<file path="config.mk">
export PLATFORM = asap7
export DESIGN_NAME = mem_access
export DESIGN_NICKNAME = d
export VERILOG_FILES = /design/src/rtl/mem_access.sv
export SDC_FILE = /design/constraint.sdc
export NUM_CORES = 1
export LEC_CHECK = 0
export BUFFER_PORTS_ARGS = -buffer_cell BUFx2_ASAP7_75t_R
export CAP_MARGIN = 15
export CELL_PAD_IN_SITES_DETAIL_PLACEMENT = 2
export CELL_PAD_IN_SITES_GLOBAL_PLACEMENT = 2
export CORE_ASPECT_RATIO = 1.25
export CORE_UTILIZATION = 32
export CORNER = BC
export DETAILED_ROUTE_END_ITERATION = 16
export GPL_TIMING_DRIVEN = 0
export PLACE_DENSITY_LB_ADDON = 0.1
export SETUP_SLACK_MARGIN = 15.0
export SLEW_MARGIN = 20
export SYNTH_ARGS = -nofsm -noshare
export SYNTH_HDL_FRONTEND = slang
export SYNTH_SLANG_ARGS = --single-unit
</file>
<file path="constraint.sdc">
# times in ps, capacitances in fF
create_clock -name clk -period 250 [get_ports clk]
set_clock_uncertainty 10 [all_clocks]
set_input_delay 50 -clock clk [delete_from_list [all_inputs] [get_ports clk]]
set_output_delay 50 -clock clk [all_outputs]
set_load 3 [all_outputs]
</file>
<file path="src/rtl/mem_access.sv">
// MEM stage: steers EX results onto a req/ack data-memory port; optional misalign trap via MEM_ACCESS_MISALIGN_TRAP_EN.
// Latency: non-memory ops pass through in 0 cycles; memory ops add ack delay k plus one DONE cycle.
// Backpressure: stall_to_pipe holds the front of the pipe from request until ack or TIMEOUT abort.
module mem_access #(
    parameter int unsigned TIMEOUT = 16
) (
    input  logic        clk,
    input  logic        rst,
    input  logic        valid_from_ex,
    input  logic [4:0]  rd_from_ex,
    input  logic        write_reg_from_ex,
    input  logic        read_mem_from_ex,
    input  logic        write_mem_from_ex,
    input  logic [2:0]  funct3_from_ex,
    input  logic [31:0] result_from_ex,
    input  logic [31:0] store_data_from_ex,
    output logic        dmem_req,
    output logic        dmem_we,
    output logic [31:0] dmem_addr,
    output logic [3:0]  dmem_be,
    output logic [31:0] dmem_wdata,
    input  logic        dmem_ack,
    input  logic [31:0] dmem_rdata,
    output logic        stall_to_pipe,
    output logic        bus_err,
`ifdef MEM_ACCESS_MISALIGN_TRAP_EN
    output logic        misalign_trap,
`endif
    output logic [4:0]  rd_to_wb,
    output logic        write_reg_to_wb,
    output logic        read_mem_to_wb,
    output logic [31:0] result_to_wb,
    output logic [31:0] data_from_mem_to_wb
);

    localparam logic [7:0] TO = 8'(TIMEOUT);

    typedef enum logic [1:0] {IDLE, WAIT, DONE} state_t;

    typedef struct packed {
        logic [4:0]  rd;
        logic        write_reg;
        logic        read_mem;
        logic        write_mem;
        logic [2:0]  funct3;
        logic [31:0] addr;
        logic [3:0]  be;
        logic [31:0] wdata;
    } hold_t;

    function automatic logic [3:0] calc_be(input logic [2:0] f3, input logic [1:0] a);
        case (f3[1:0])
            2'b00:   calc_be = 4'b0001 << a;
            2'b01:   calc_be = a[1] ? 4'b1100 : 4'b0011;
            default: calc_be = 4'b1111;
        endcase
    endfunction

    function automatic logic [31:0] calc_wdata(input logic [2:0] f3, input logic [31:0] d);
        case (f3[1:0])
            2'b00:   calc_wdata = {4{d[7:0]}};
            2'b01:   calc_wdata = {2{d[15:0]}};
            default: calc_wdata = d;
        endcase
    endfunction

    function automatic logic [31:0] extract(input logic [2:0] f3, input logic [1:0] a,
                                            input logic [31:0] w);
        logic [31:0] shifted;
        logic [7:0]  b;
        logic [15:0] h;
        shifted = w >> {a, 3'b000};
        b       = shifted[7:0];
        h       = a[1] ? w[31:16] : w[15:0];
        case (f3)
            3'b000:  extract = {{24{b[7]}}, b};
            3'b100:  extract = {24'b0, b};
            3'b001:  extract = {{16{h[15]}}, h};
            3'b101:  extract = {16'b0, h};
            default: extract = w;
        endcase
    endfunction

    state_t      state, state_nxt;
    hold_t       hold, capture;
    logic [7:0]  cnt;
    logic [31:0] ld_data;
    logic        err;
    logic        is_mem, misalign, start, timeout;

    assign is_mem = valid_from_ex & (read_mem_from_ex | write_mem_from_ex);

`ifdef MEM_ACCESS_MISALIGN_TRAP_EN
    assign misalign = is_mem &
                      (((funct3_from_ex[1:0] == 2'b01) & result_from_ex[0]) |
                       ((funct3_from_ex[1:0] == 2'b10) & (result_from_ex[1:0] != 2'b00)));
`else
    assign misalign = 1'b0;
`endif

    assign start   = is_mem & ~misalign;
    // cnt is 1 in the first WAIT cycle, so equality marks cycle T+TIMEOUT
    assign timeout = (cnt == TO);

    always_comb begin
        capture.rd        = rd_from_ex;
        capture.write_reg = write_reg_from_ex;
        capture.read_mem  = read_mem_from_ex;
        capture.write_mem = write_mem_from_ex;
        capture.funct3    = funct3_from_ex;
        capture.addr      = result_from_ex;
        capture.be        = calc_be(funct3_from_ex, result_from_ex[1:0]);
        capture.wdata     = calc_wdata(funct3_from_ex, store_data_from_ex);
    end

    always_ff @(posedge clk) begin
        if (rst) begin
            state   <= IDLE;
            hold    <= '0;
            cnt     <= '0;
            ld_data <= '0;
            err     <= 1'b0;
        end else begin
            state <= state_nxt;
            case (state)
                IDLE: begin
                    if (start) begin
                        hold    <= capture;
                        cnt     <= 8'd1;
                        ld_data <= '0;
                        err     <= 1'b0;
                    end
                end
                WAIT: begin
                    cnt <= cnt + 8'd1;
                    if (dmem_ack) begin
                        ld_data <= (hold.read_mem & ~hold.write_mem) ?
                                   extract(hold.funct3, hold.addr[1:0], dmem_rdata) : '0;
                    end else if (timeout) begin
                        err <= 1'b1;
                    end
                end
                default: cnt <= '0;
            endcase
        end
    end

    always_comb begin
        state_nxt           = state;
        dmem_req            = 1'b0;
        dmem_we             = 1'b0;
        dmem_addr           = '0;
        dmem_be             = '0;
        dmem_wdata          = '0;
        stall_to_pipe       = 1'b0;
        bus_err             = 1'b0;
        rd_to_wb            = '0;
        write_reg_to_wb     = 1'b0;
        read_mem_to_wb      = 1'b0;
        result_to_wb        = '0;
        data_from_mem_to_wb = '0;
`ifdef MEM_ACCESS_MISALIGN_TRAP_EN
        misalign_trap       = 1'b0;
`endif
        case (state)
            IDLE: begin
                if (start) begin
                    dmem_req      = 1'b1;
                    dmem_we       = capture.write_mem;
                    dmem_addr     = {capture.addr[31:2], 2'b00};
                    dmem_be       = capture.be;
                    dmem_wdata    = capture.wdata;
                    stall_to_pipe = 1'b1;
                    state_nxt     = WAIT;
                end else begin
                    rd_to_wb        = rd_from_ex;
                    write_reg_to_wb = write_reg_from_ex & valid_from_ex & ~misalign;
                    read_mem_to_wb  = read_mem_from_ex;
                    result_to_wb    = result_from_ex;
`ifdef MEM_ACCESS_MISALIGN_TRAP_EN
                    misalign_trap   = misalign;
`endif
                end
            end
            WAIT: begin
                dmem_req      = 1'b1;
                dmem_we       = hold.write_mem;
                dmem_addr     = {hold.addr[31:2], 2'b00};
                dmem_be       = hold.be;
                dmem_wdata    = hold.wdata;
                stall_to_pipe = 1'b1;
                if (dmem_ack) begin
                    state_nxt = DONE;
                end else if (timeout) begin
                    bus_err   = 1'b1;
                    state_nxt = DONE;
                end
            end
            default: begin
                rd_to_wb            = hold.rd;
                write_reg_to_wb     = hold.write_reg & ~err;
                read_mem_to_wb      = hold.read_mem & ~hold.write_mem;
                result_to_wb        = hold.addr;
                data_from_mem_to_wb = ld_data;
                state_nxt           = IDLE;
            end
        endcase

        if (rst) begin
            dmem_req            = 1'b0;
            dmem_we             = 1'b0;
            dmem_addr           = '0;
            dmem_be             = '0;
            dmem_wdata          = '0;
            stall_to_pipe       = 1'b0;
            bus_err             = 1'b0;
            rd_to_wb            = '0;
            write_reg_to_wb     = 1'b0;
            read_mem_to_wb      = 1'b0;
            result_to_wb        = '0;
            data_from_mem_to_wb = '0;
`ifdef MEM_ACCESS_MISALIGN_TRAP_EN
            misalign_trap       = 1'b0;
`endif
        end
    end

endmodule
</file>
== Yosys cells after proc, flatten, opt, wreduce, memory -nomap -nowiden ==
Cells that the tools add are included.

* Bits in registers: 122
* Input port bits: 111
* Logic and storage cells: 94

* Bitwise operators: 7
* Multiplexer cells: 52
* Add/sub/neg operators: 1
* Shift operators: 2
* Reductions and logical operators: 9
* Equal/unequal tests: 11

{| class="wikitable"
|+ Operator list
! operator !! count
|-
| $mux W32 || 11
|-
| $pmux W32 S2 || 5
|-
| $pmux W32 S4 || 1
|-
| $shr A32 B5 Y8 || 1
|-
| $mux W16 || 1
|-
| $pmux W4 S2 || 2
|-
| $pmux W8 S2 || 1
|-
| $mux W1 || 15
|-
| $mux W4 || 3
|-
| $mux W5 || 2
|-
| $pmux W1 S2 || 5
|-
| $pmux W5 S2 || 1
|-
| $add A8 B1 Y8 const B || 1
|-
| $eq A8 B5 Y1 const B || 1
|-
| $mux W8 || 1
|-
| $ne A2 B2 Y1 const B || 4
|-
| $eq A3 B3 Y1 const B || 2
|-
| $mux W2 || 3
|-
| $and A1 B1 Y1 || 4
|-
| $eq A2 B1 Y1 const B || 2
|-
| $logic_not A2 Y1 || 2
|-
| $pmux W2 S2 || 1
|-
| $reduce_and A2 Y1 || 2
|-
| $reduce_and A4 Y1 || 1
|-
| 9 further kinds || 10
|}

== Longest topological paths before layout ==
Gate-level depths: netlist of the first run.

* Depth in word-level cells: 5
* Gate-level depth with buffers: 7
* Mapped depth without buffers: 5

== Least setup slack after synthesis of the first run ==
No wires, ideal clock.

* Path kind: input port to output port
* Start: input port rst
* End: output port stall_to_pipe
* Data arrival time: 189.8 ps
* Setup slack: 0.2 ps
* Cell stages on the path: 6
* Buffers on the path: 4
* Required time: 190.0 ps
* Cell sequence: BUFx2 > INVx1 > BUFx2 > BUFx2 > AND3x1 > BUFx2

* Longest elaborated chain between the ends: 1

{| class="wikitable"
|+ Ends and longest elaborated chain
! item !! line !! text
|-
| start, declared || 8 || <nowiki>input logic rst,</nowiki>
|-
| $mux W1 || n/a ||
|-
| end, declared || 24 || <nowiki>output logic stall_to_pipe,</nowiki>
|}

Every way passes these cells.

== Worst setup path in the final report of the first run ==
* Start: register state[1]
* End: output port write_reg_to_wb

* Longest elaborated chain between the ends: 3

{| class="wikitable"
|+ Ends and longest elaborated chain
! item !! line !! text
|-
| start, declared || 84 || <nowiki>state_t state, state_nxt;</nowiki>
|-
| start signal, assigned || 124 || <nowiki>state <= state_nxt;</nowiki>
|-
| $eq A2 B1 Y1 / $logic_not A2 Y1 (equally long branches) || 165 || <nowiki>case (state)</nowiki>
|-
| $pmux W1 S2 * || 165 ||
|-
| $mux W1 * || 209 || <nowiki>if (rst) begin</nowiki>
|-
| end, declared || 30 || <nowiki>output logic write_reg_to_wb,</nowiki>
|}

Mark *: on every way between the ends. The rest lies on a longest branch, timed or not.

==> results of run 1 <==
-- routing by layer --
layer  part of all wire  wire length [um]  vias to the layer above
M7                    0                 0                        -
M6                    0                 0                        0
M5                0.042               165                        0
M4                0.076               295                      145
M3                 0.51              1997                      524
M2                 0.37              1436                     5564
M1                    -                 -                     3844
-- layout make-up --
cell class | instances | area, um^2 | share of cell area
Buffer | 91 | 9.419 | 0.06162
Clock inverter | 5 | 0.3937 | 0.002575
Inverter | 86 | 3.922 | 0.02566
Sequential cell | 122 | 35.59 | 0.2328
Tie cell | 2 | 0.08748 | 0.0005723
Multi-Input combinational cell | 580 | 63.04 | 0.4124
Tap cell | 150 | 4.374 | 0.02861
Clock buffer | 27 | 5.919 | 0.03873
Timing Repair Buffer | 322 | 30.11 | 0.1970
-- timing repair --
action,CTS,global route
setup buffers,33,18
hold buffers,10,0
cloned,9,4
endpoints found under the setup margin,141,143
pin swaps,17,34
hold endpoints to repair,11,0
gates resized for setup,289,73
-- state kept, by name, summed over array words and instances, names as in the netlist --
name	flops
cnt	8
ld_data	32
hold	79
state	2
err	1
-- Yosys cell counts, drive strengths merged, types with 2 or more instances --
| library cell | number |
|---|---|
| DFFHQN | 122 |
| BUF | 91 |
| AO32 | 89 |
| INV | 86 |
| OA211 | 75 |
| AO21 | 70 |
| NAND2 | 58 |
| OR2 | 58 |
| OAI21 | 55 |
| AND2 | 36 |
| NOR2 | 32 |
| OR3 | 27 |
| AOI21 | 23 |
| OA21 | 17 |
| AND3 | 9 |
| OAI22 | 9 |
| AO221 | 7 |
| AO22 | 4 |
| OR4 | 3 |
| OR5 | 2 |
-- power groups by stage --
stage | registers [mW] | logic [mW] | clock network (mW)
after floorplan | 0.865 | 0.425 | 0
after global placement | 0.868 | 0.581 | 0
after detailed placement | 0.868 | 0.583 | 0
after CTS | 0.848 | 0.655 | 1.03
after global routing | 0.851 | 0.713 | 1.05
final | 0.849 | 0.686 | 1.02
-- logic make-up after synthesis --
| kind of cell | Yosys count | synth area share |
|---|---|---|
| AO/OA/AOI/OAI | 351 | 0.3708 |
| buffers and inverters | 177 | 0.09968 |
| flip-flops | 122 | 0.3359 |
| other | 1 | 0.0004131 |
| AND/OR/NAND/NOR | 229 | 0.1932 |
-- path summary, 6_finish.rpt --
kind,from,slack (ps),end,cells past startpoint
max,state[1],-44,write_reg_to_wb,8
min,dmem_rdata[26],5,ld_data[26],4
max reg2reg,state[1],21,ld_data[27],9
min reg2reg,hold[27],27,hold[27],1
-- layout by cell type, fill, tap and decap left out, types with 3 or more instances in the layout --
master / Yosys / final
AO32x1: 89 / 89
AOI21x1: 23 / 23
OA21x2: 17 / 17
AND3x1: 9 / 5
AND3x4: 0 / 3
BUFx24: 0 / 3
AO221x1: 7 / 7
NOR2x1: 32 / 3
BUFx6f: 2 / 69
NOR2x2: 0 / 29
OR3x1: 27 / 27
BUFx12: 0 / 4
BUFx2: 89 / 192
INVx1: 85 / 83
BUFx12f: 0 / 11
AO21x1: 70 / 58
INVx3: 0 / 5
OAI21x1: 55 / 55
AO22x1: 4 / 4
NAND2x2: 2 / 11
AO21x2: 0 / 12
BUFx3: 0 / 134
BUFx4f: 0 / 10
NAND2x1: 56 / 47
OR2x2: 58 / 58
AND2x2: 36 / 32
BUFx10: 0 / 16
OA211x2: 75 / 75
AND2x4: 0 / 3
OAI22x1: 9 / 9
DFFHQNx1: 122 / 121
-- worst max-delay path: stages (launching register included) --
cell and delay [ps]:
DFFHQNx1 41, BUFx3 17, BUFx6f 12, INVx5 6, NOR3x2 15, BUFx6f 21, AO33x2 29, AND2x4 14
BUFx6f 12
==> impl_metrics.json, run 1 <==
{
  "status": "finished with violations",
  "violations": "negative setup slack",
  "rows": 75,
  "numCtsBuffers": 17,
  "synthArstFlopShare": 0,
  "drt_iter0_drc": 201,
  "path_clk_slew_ps": 11,
  "endpoint_kind": "output pin",
  "drv_slew": 0,
  "finalCritPeriodShare": 1.177,
  "tightest_slew_ps": 57.78,
  "clkSinkCount": 122,
  "die_area_um2": 408.1,
  "ys_types": 31,
  "grt.busiest_layer": "M3",
  "globalRoutem4Util": 0.03841,
  "clkPwrFrac": 0.399,
  "slew_headroom": 0.8194,
  "utilization": 0.4660,
  "cts_max_level": 4,
  "diodes": 0,
  "internal_power_mw": 1.836,
  "p_comb_frac": 0.269,
  "layout.cells.non_filler": 1385,
  "switching_power_mw": 0.7164,
  "yosys.area.top_type_share": 0.3359,
  "rsz0062_at_grt": "true",
  "synthCells": 880,
  "whs_ps": 4.581,
  "clk_latency_ps": 62,
  "placed_area_um2": 128.5,
  "grt_pass1_vias": 9935,
  "vias": 10080,
  "path_max_fanout": 6,
  "n_fill_cell": 2174,
  "port_buffers": 248,
  "total_power_mw": 2.552,
  "via_per_inst": 7.276,
  "swShare": 0.2807,
  "ys.flop_type": "DFFHQNx1",
  "yosys_register_bits": 122,
  "synth_area_leader_cell": "DFFHQNx1",
  "drc": 0,
  "cts_tree": "done",
  "grtUsagem3": 0.2400,
  "finalSetupViolCount": 141,
  "syn_area_um2": 105.9,
  "tns_ps": -4486,
  "nNetsFinal": 1333,
  "fp.dieW_um": 18.27,
  "root_buffer": "BUFx4",
  "start_util": 0.3228,
  "gp_congestion": 0.5757,
  "dp_hpwl_mm": 2.903,
  "yosysWarnings": 1,
  "die_y_um": 22.34,
  "critPathKind": "flip-flop to output pin",
  "firstDrtPassIters": 4,
  "drive_above_1_share": 0.5628,
  "groute.usage.overall": 0.1111,
  "overflow": 0,
  "leakage_nw": 111.5,
  "place_ws_ps": -35.12,
  "num_io_pins": 254,
  "drt-total-wl_mm": 3.895,
  "use_m2": 0.2214,
  "worst_setup_path_start_kind": "flip-flop",
  "peakVddDrop_v": 0.005315,
  "wire_per_inst_um": 2.812,
  "synth_area_leaders": "DFFHQNx1 34%, AO32x1 9.8%, OA211x2 8.3%",
  "grt_max_degree": 17,
  "synth_area_per_cell_um2": 0.1203,
  "ant_nets": 0,
  "fin_ws_ps": -44.19,
  "dp_cells": 1279,
  "pwr_density_cell_nw_per_um2": 16700,
  "fin_crit_ps": 294.2,
  "seq_power_share": 0.333,
  "hp-class": "primary input to flip-flop",
  "fmax_ghz": 3.399,
  "hold_viol": 0,
  "grt_pass1_wl_mm": 5.666,
  "max-clock-path-buffers": 2,
  "fp.coreArea_um2": 328.1,
  "required_ps": 190,
  "cap_violations": 0,
  "yosysSeqAreaShare": 0.3359,
  "area_growth_pct": 44.35,
  "fin_area_um2": 152.9,
  "cp.arrival_ps": 234
}
Power figures use the tool's default switching activity.
==> inputs of run 2 (changes only) <==
--- a/config.mk
+++ b/config.mk
@@ -10,10 +10,10 @@
 export CELL_PAD_IN_SITES_DETAIL_PLACEMENT = 2
 export CELL_PAD_IN_SITES_GLOBAL_PLACEMENT = 2
 export CORE_ASPECT_RATIO = 1.25
+export CORE_MARGIN = 0.75
 export CORE_UTILIZATION = 32
 export CORNER = BC
 export DETAILED_ROUTE_END_ITERATION = 16
-export GPL_TIMING_DRIVEN = 0
 export PLACE_DENSITY_LB_ADDON = 0.1
 export SETUP_SLACK_MARGIN = 15.0
 export SLEW_MARGIN = 20
==> impl_metrics.json, run 2 (synthesis gave the netlist of run 1 again) <==
{
  "whs_ps": 4.266,
  "fp.coreArea_um2": 329.1,
  "most-common-layout-cells": "170 x BUFx3, 121 x DFFHQNx1, 120 x BUFx2",
  "slew_headroom": 0.7969,
  "drive_above_1_share": 0.5437,
  "endpoint_kind": "output pin",
  "dp_hpwl_mm": 2.527,
  "die_area_um2": 388.1,
  "clk_latency_ps": 62,
  "drc": 0,
  "cp.arrival_ps": 228,
  "tns_ps": -4223,
  "diodes": 0,
  "n_fill_cell": 2159,
  "regToRegSetupSlack_ps": 21,
  "cap_violations": 0,
  "min_from": "dmem_rdata[20]",
  "layout_commonest_cell": "BUFx3",
  "grt_pass1_wl_mm": 5.371,
  "start_util": 0.3217,
  "leakage_nw": 109.5,
  "placed_area_um2": 129.3,
  "rows": 75,
  "groute.usage.overall": 0.1090,
  "area_growth_pct": 42.46,
  "hold_viol": 0,
  "clkSinkCount": 122,
  "cts_tree": "done",
  "crit_end": "rd_to_wb[1]",
  "grt_max_degree": 49,
  "grt_pass1_vias": 9733,
  "required_ps": 190,
  "drt_iter0_drc": 266,
  "fin_area_um2": 150.9,
  "firstDrtPassIters": 4,
  "port_buffers": 251,
  "gp_congestion": 0.5557,
  "fmax_ghz": 3.478,
  "reg.largest.list": "hold (79), ld_data (32), cnt (8)",
  "r2r-start": "state[1]",
  "root_buffer": "BUFx4",
  "status": "finished with violations",
  "total_power_mw": 2.490,
  "place_ws_ps": -12.93,
  "rr_endpoint": "hold[43]",
  "via_per_inst": 7.293,
  "rsz0062_at_grt": "true",
  "fin_crit_ps": 287.5,
  "nNetsFinal": 1299,
  "numCtsBuffers": 17,
  "path_max_fanout": 8,
  "violations": "negative setup slack",
  "finalCritPeriodShare": 1.150,
  "largest_register_ff_count": 79,
  "drt-total-wl_mm": 3.578,
  "die_y_um": 21.84,
  "utilization": 0.4583,
  "fp.dieW_um": 17.77,
  "dp_cells": 1263,
  "hp-class": "primary input to flip-flop",
  "drv_slew": 0,
  "ant_nets": 0,
  "cts_max_level": 4,
  "overflow": 0,
  "critPathKind": "flip-flop to output pin",
  "largest_register": "hold",
  "max-clock-path-buffers": 2,
  "pwr_density_cell_nw_per_um2": 16510,
  "vias": 9853,
  "peakVddDrop_v": 0.005959,
  "fin_ws_ps": -37.54,
  "num_io_pins": 254,
  "tightest_slew_ps": 64.99,
  "worst_setup_path_start_kind": "flip-flop",
  "crit_start": "state[1]",
  "layout.cells.non_filler": 1351,
  "finalSetupViolCount": 141,
  "r2r_cells": 9,
  "path_clk_slew_ps": 12,
  "wire_per_inst_um": 2.648
}
run 2: cell types whose count changed in the layout (fill, tap and decap cells not counted), sizes merged:
cell and delta:
NOR3 +1, BUF -36, NAND2 +1
run 2: worst min-delay path by stage:
stage	to	cells after the start
floorplan	ld_data[7]	1
global placement	ld_data[13]	1
detailed placement	ld_data[14]	1
CTS	ld_data[22]	3
global route	ld_data[22]	3
finish	ld_data[20]	4
run 2: worst max-delay path: stages (launching register included):
cell	delay (ps)
DFFHQNx1	39
BUFx3	18
BUFx6f	14
NOR2x2	18
BUFx3	20
BUFx6f	13
AO32x1	21
BUFx3	16
run 2: per-layer routing:
metal / global-route usage / wire, um
M3: 0.2330 / 1838
M6: 0 / 0
M7: 0 / 0
M2: 0.2182 / 1316
M5: 0.03164 / 127
M4: 0.04614 / 296
run 2: timing repair:
action                                 in CTS  in global routing
setup buffers                              18                 11
endpoints found under the hold margin      10                  0
pin swaps                                  50                 23
hold buffers                                9                  0
setup endpoints to repair                 141                151
gates cloned                               14                  4
gates resized for setup                   285                 37
run 2: power breakdown:
group / total, mW / internal [mW] / leakage [nW] / switching [mW]
Sequential: 0.849 / 0.813 / 19.9 / 0.0355
Combinational: 0.664 / 0.332 / 84.0 / 0.332
Clock: 0.977 / 0.637 / 5.66 / 0.340
run 2: layout make-up:
type                       instances  area, um^2  area share
inverter                          86       3.864     0.02561
clock inverter                     5      0.4374    0.002899
sequential                       122       35.59      0.2359
multi-input combinational        582       63.60      0.4216
tap                              150       4.374     0.02899
tie                                2     0.08748   0.0005799
timing repair buffer             377       37.31      0.2473
clock buffer                      27       5.599     0.03711
==> inputs of run 3 (changes only) <==
--- a/config.mk
+++ b/config.mk
@@ -10,11 +10,12 @@
 export CELL_PAD_IN_SITES_DETAIL_PLACEMENT = 2
 export CELL_PAD_IN_SITES_GLOBAL_PLACEMENT = 2
 export CORE_ASPECT_RATIO = 1.25
-export CORE_MARGIN = 0.75
+export CORE_MARGIN = 1
 export CORE_UTILIZATION = 32
 export CORNER = BC
 export DETAILED_ROUTE_END_ITERATION = 16
 export PLACE_DENSITY_LB_ADDON = 0.1
+export RECOVER_POWER = 50
 export SETUP_SLACK_MARGIN = 15.0
 export SLEW_MARGIN = 20
 export SYNTH_ARGS = -nofsm -noshare
==> impl_metrics.json, run 3 (synthesis gave the netlist of run 1 again) <==
{
  "area_growth_pct": 38.84,
  "grt_max_degree": 60,
  "leakage_nw": 105.0,
  "die_area_um2": 408.1,
  "fin_ws_ps": -42.06,
  "path_max_fanout": 7,
  "crit_slowest_cell": "DFFHQNx1",
  "wire_per_inst_um": 2.771,
  "largest_register_ff_count": 79,
  "grtUsagem3": 0.2113,
  "via_per_inst": 7.320,
  "use_m2": 0.2167,
  "start_util": 0.3228,
  "numCtsBuffers": 17,
  "crit_end": "dmem_addr[28]",
  "globalRoutem4Util": 0.04172,
  "rows": 75,
  "port_buffers": 251,
  "diodes": 0,
  "cap_violations": 0,
  "drc": 0,
  "dp_cells": 1257,
  "p_comb_frac": 0.253,
  "reg.largest.list": "hold (79), ld_data (32), cnt (8)",
  "whs_ps": 3.060,
  "r2r_cells": 6,
  "largest_register": "hold",
  "root_buffer": "BUFx4",
  "tightest_slew_ps": 119.2,
  "fin_crit_ps": 292.1,
  "violations": "negative setup slack",
  "pwr_density_cell_nw_per_um2": 17280,
  "swShare": 0.2919,
  "cts_tree": "done",
  "finalCritPeriodShare": 1.168,
  "critPathKind": "flip-flop to output pin",
  "crit_cells": 6,
  "cp_num_buf_inv": 4,
  "hold_viol": 0,
  "status": "finished with violations",
  "cp.arrival_ps": 232,
  "groute.usage.overall": 0.1029,
  "drive_above_1_share": 0.5336,
  "endpoint_kind": "output pin",
  "path_clk_slew_ps": 14,
  "vias": 9699,
  "slew_headroom": 0.6276,
  "internal_power_mw": 1.799,
  "drt-total-wl_mm": 3.671,
  "rsz0062_at_grt": "true",
  "utilization": 0.4482,
  "clkSinkCount": 122,
  "slowest_delay_ps": 44,
  "layout_commonest_cell": "BUFx2",
  "firstDrtPassIters": 4,
  "fmax_ghz": 3.424,
  "drv_slew": 0,
  "clk_latency_ps": 62,
  "drt_iter0_drc": 283,
  "die_y_um": 22.34,
  "grt_pass1_vias": 9489,
  "num_io_pins": 254,
  "dp_hpwl_mm": 2.681,
  "most-common-layout-cells": "167 x BUFx2, 121 x DFFHQNx1, 114 x BUFx3",
  "fp.coreArea_um2": 328.1,
  "switching_power_mw": 0.7416,
  "ant_nets": 0,
  "max-clock-path-buffers": 2,
  "grt.busiest_layer": "M2",
  "clkPwrFrac": 0.415,
  "rr_endpoint": "hold[62]",
  "grt_pass1_wl_mm": 5.327,
  "r2r-start": "state[1]",
  "seq_power_share": 0.332,
  "gp_congestion": 0.5597,
  "crit_top_cell": "BUFx3",
  "finalSetupViolCount": 140,
  "nNetsFinal": 1273,
  "peakVddDrop_v": 0.005347,
  "fp.dieW_um": 18.27,
  "cp_top_family": "buffers and inverters",
  "required_ps": 190,
  "crit_start": "state[1]",
  "layout.cells.non_filler": 1325,
  "cts_max_level": 4,
  "cp_cell_sequence": "BUFx3, AND3x4, BUFx4, BUFx12f, AO32x1, BUFx3",
  "regToRegSetupSlack_ps": 24,
  "overflow": 0,
  "worst_setup_path_start_kind": "flip-flop",
  "hp-class": "primary input to flip-flop"
}
run 3: layout make-up:
type | instances | area, um^2
flip-flops and latches | 122 | 35.59
clock inverters | 9 | 1.210
fillers | 2131 | 181.0
well taps | 150 | 4.374
inverters | 86 | 3.805
tie cells | 2 | 0.08748
clock buffers | 23 | 5.584
repair buffers | 352 | 33.58
multi-input cells | 581 | 62.80
run 3: repair_timing:
item / 4_1_cts / 5_1_grt
endpoints found under the hold margin: 10 / 1
hold buffers: 9 / 1
setup endpoints to repair: 141 / 141
pin swaps: 19 / 14
resized for setup: 97 / 113
gates cloned: 0 / 6
setup buffers: 9 / 11
run 3: worst min-delay path by stage:
stage | endpoint | slack, ps | from | cells after the start
global placement | ld_data[14] | 27 | ld_data[14] | 1
floorplan | ld_data[7] | 26 | ld_data[7] | 1
global route | hold[30] | 0.4 | store_data_from_ex[30] | 4
detailed placement | ld_data[12] | 27 | ld_data[12] | 1
CTS | ld_data[6] | 0.4 | dmem_rdata[6] | 3
finish | hold[30] | 3 | store_data_from_ex[30] | 4
run 3: through the flow:
step	instance area [um^2]	power (mW)	TNS, ps	setup WS, ps
after floorplan	106.1	1.289	0	11.45
after global placement	129.3	1.460	-2.163	-2.163
after detailed placement	129.3	1.462	-7.240	-3.386
after CTS	140.0	2.541	-4159	-42.60
after global routing	147.0	2.608	-5505	-50.62
final	147.0	2.540	-4383	-42.06
run 3: power groups by stage:
stage	registers [mW]	clock network, mW	logic, mW
after CTS	0.843	1.07	0.630
final	0.842	1.06	0.643
after floorplan	0.865	0	0.425
after global routing	0.845	1.09	0.671
after global placement	0.867	0	0.593
after detailed placement	0.868	0	0.594
run 3: layer usage:
metal	share of wire	wire length, um	vias to the layer above
M7	0	0	-
M6	0	0	0
M5	0.037	136	0
M4	0.080	295	138
M3	0.51	1864	487
M2	0.37	1375	5349
M1	-	-	3725
run 3: worst min-delay path, cell delays in order:
cell and delay [ps]:
BUFx2 11, NAND2x1 6, AO21x2 16, OAI21x1 5
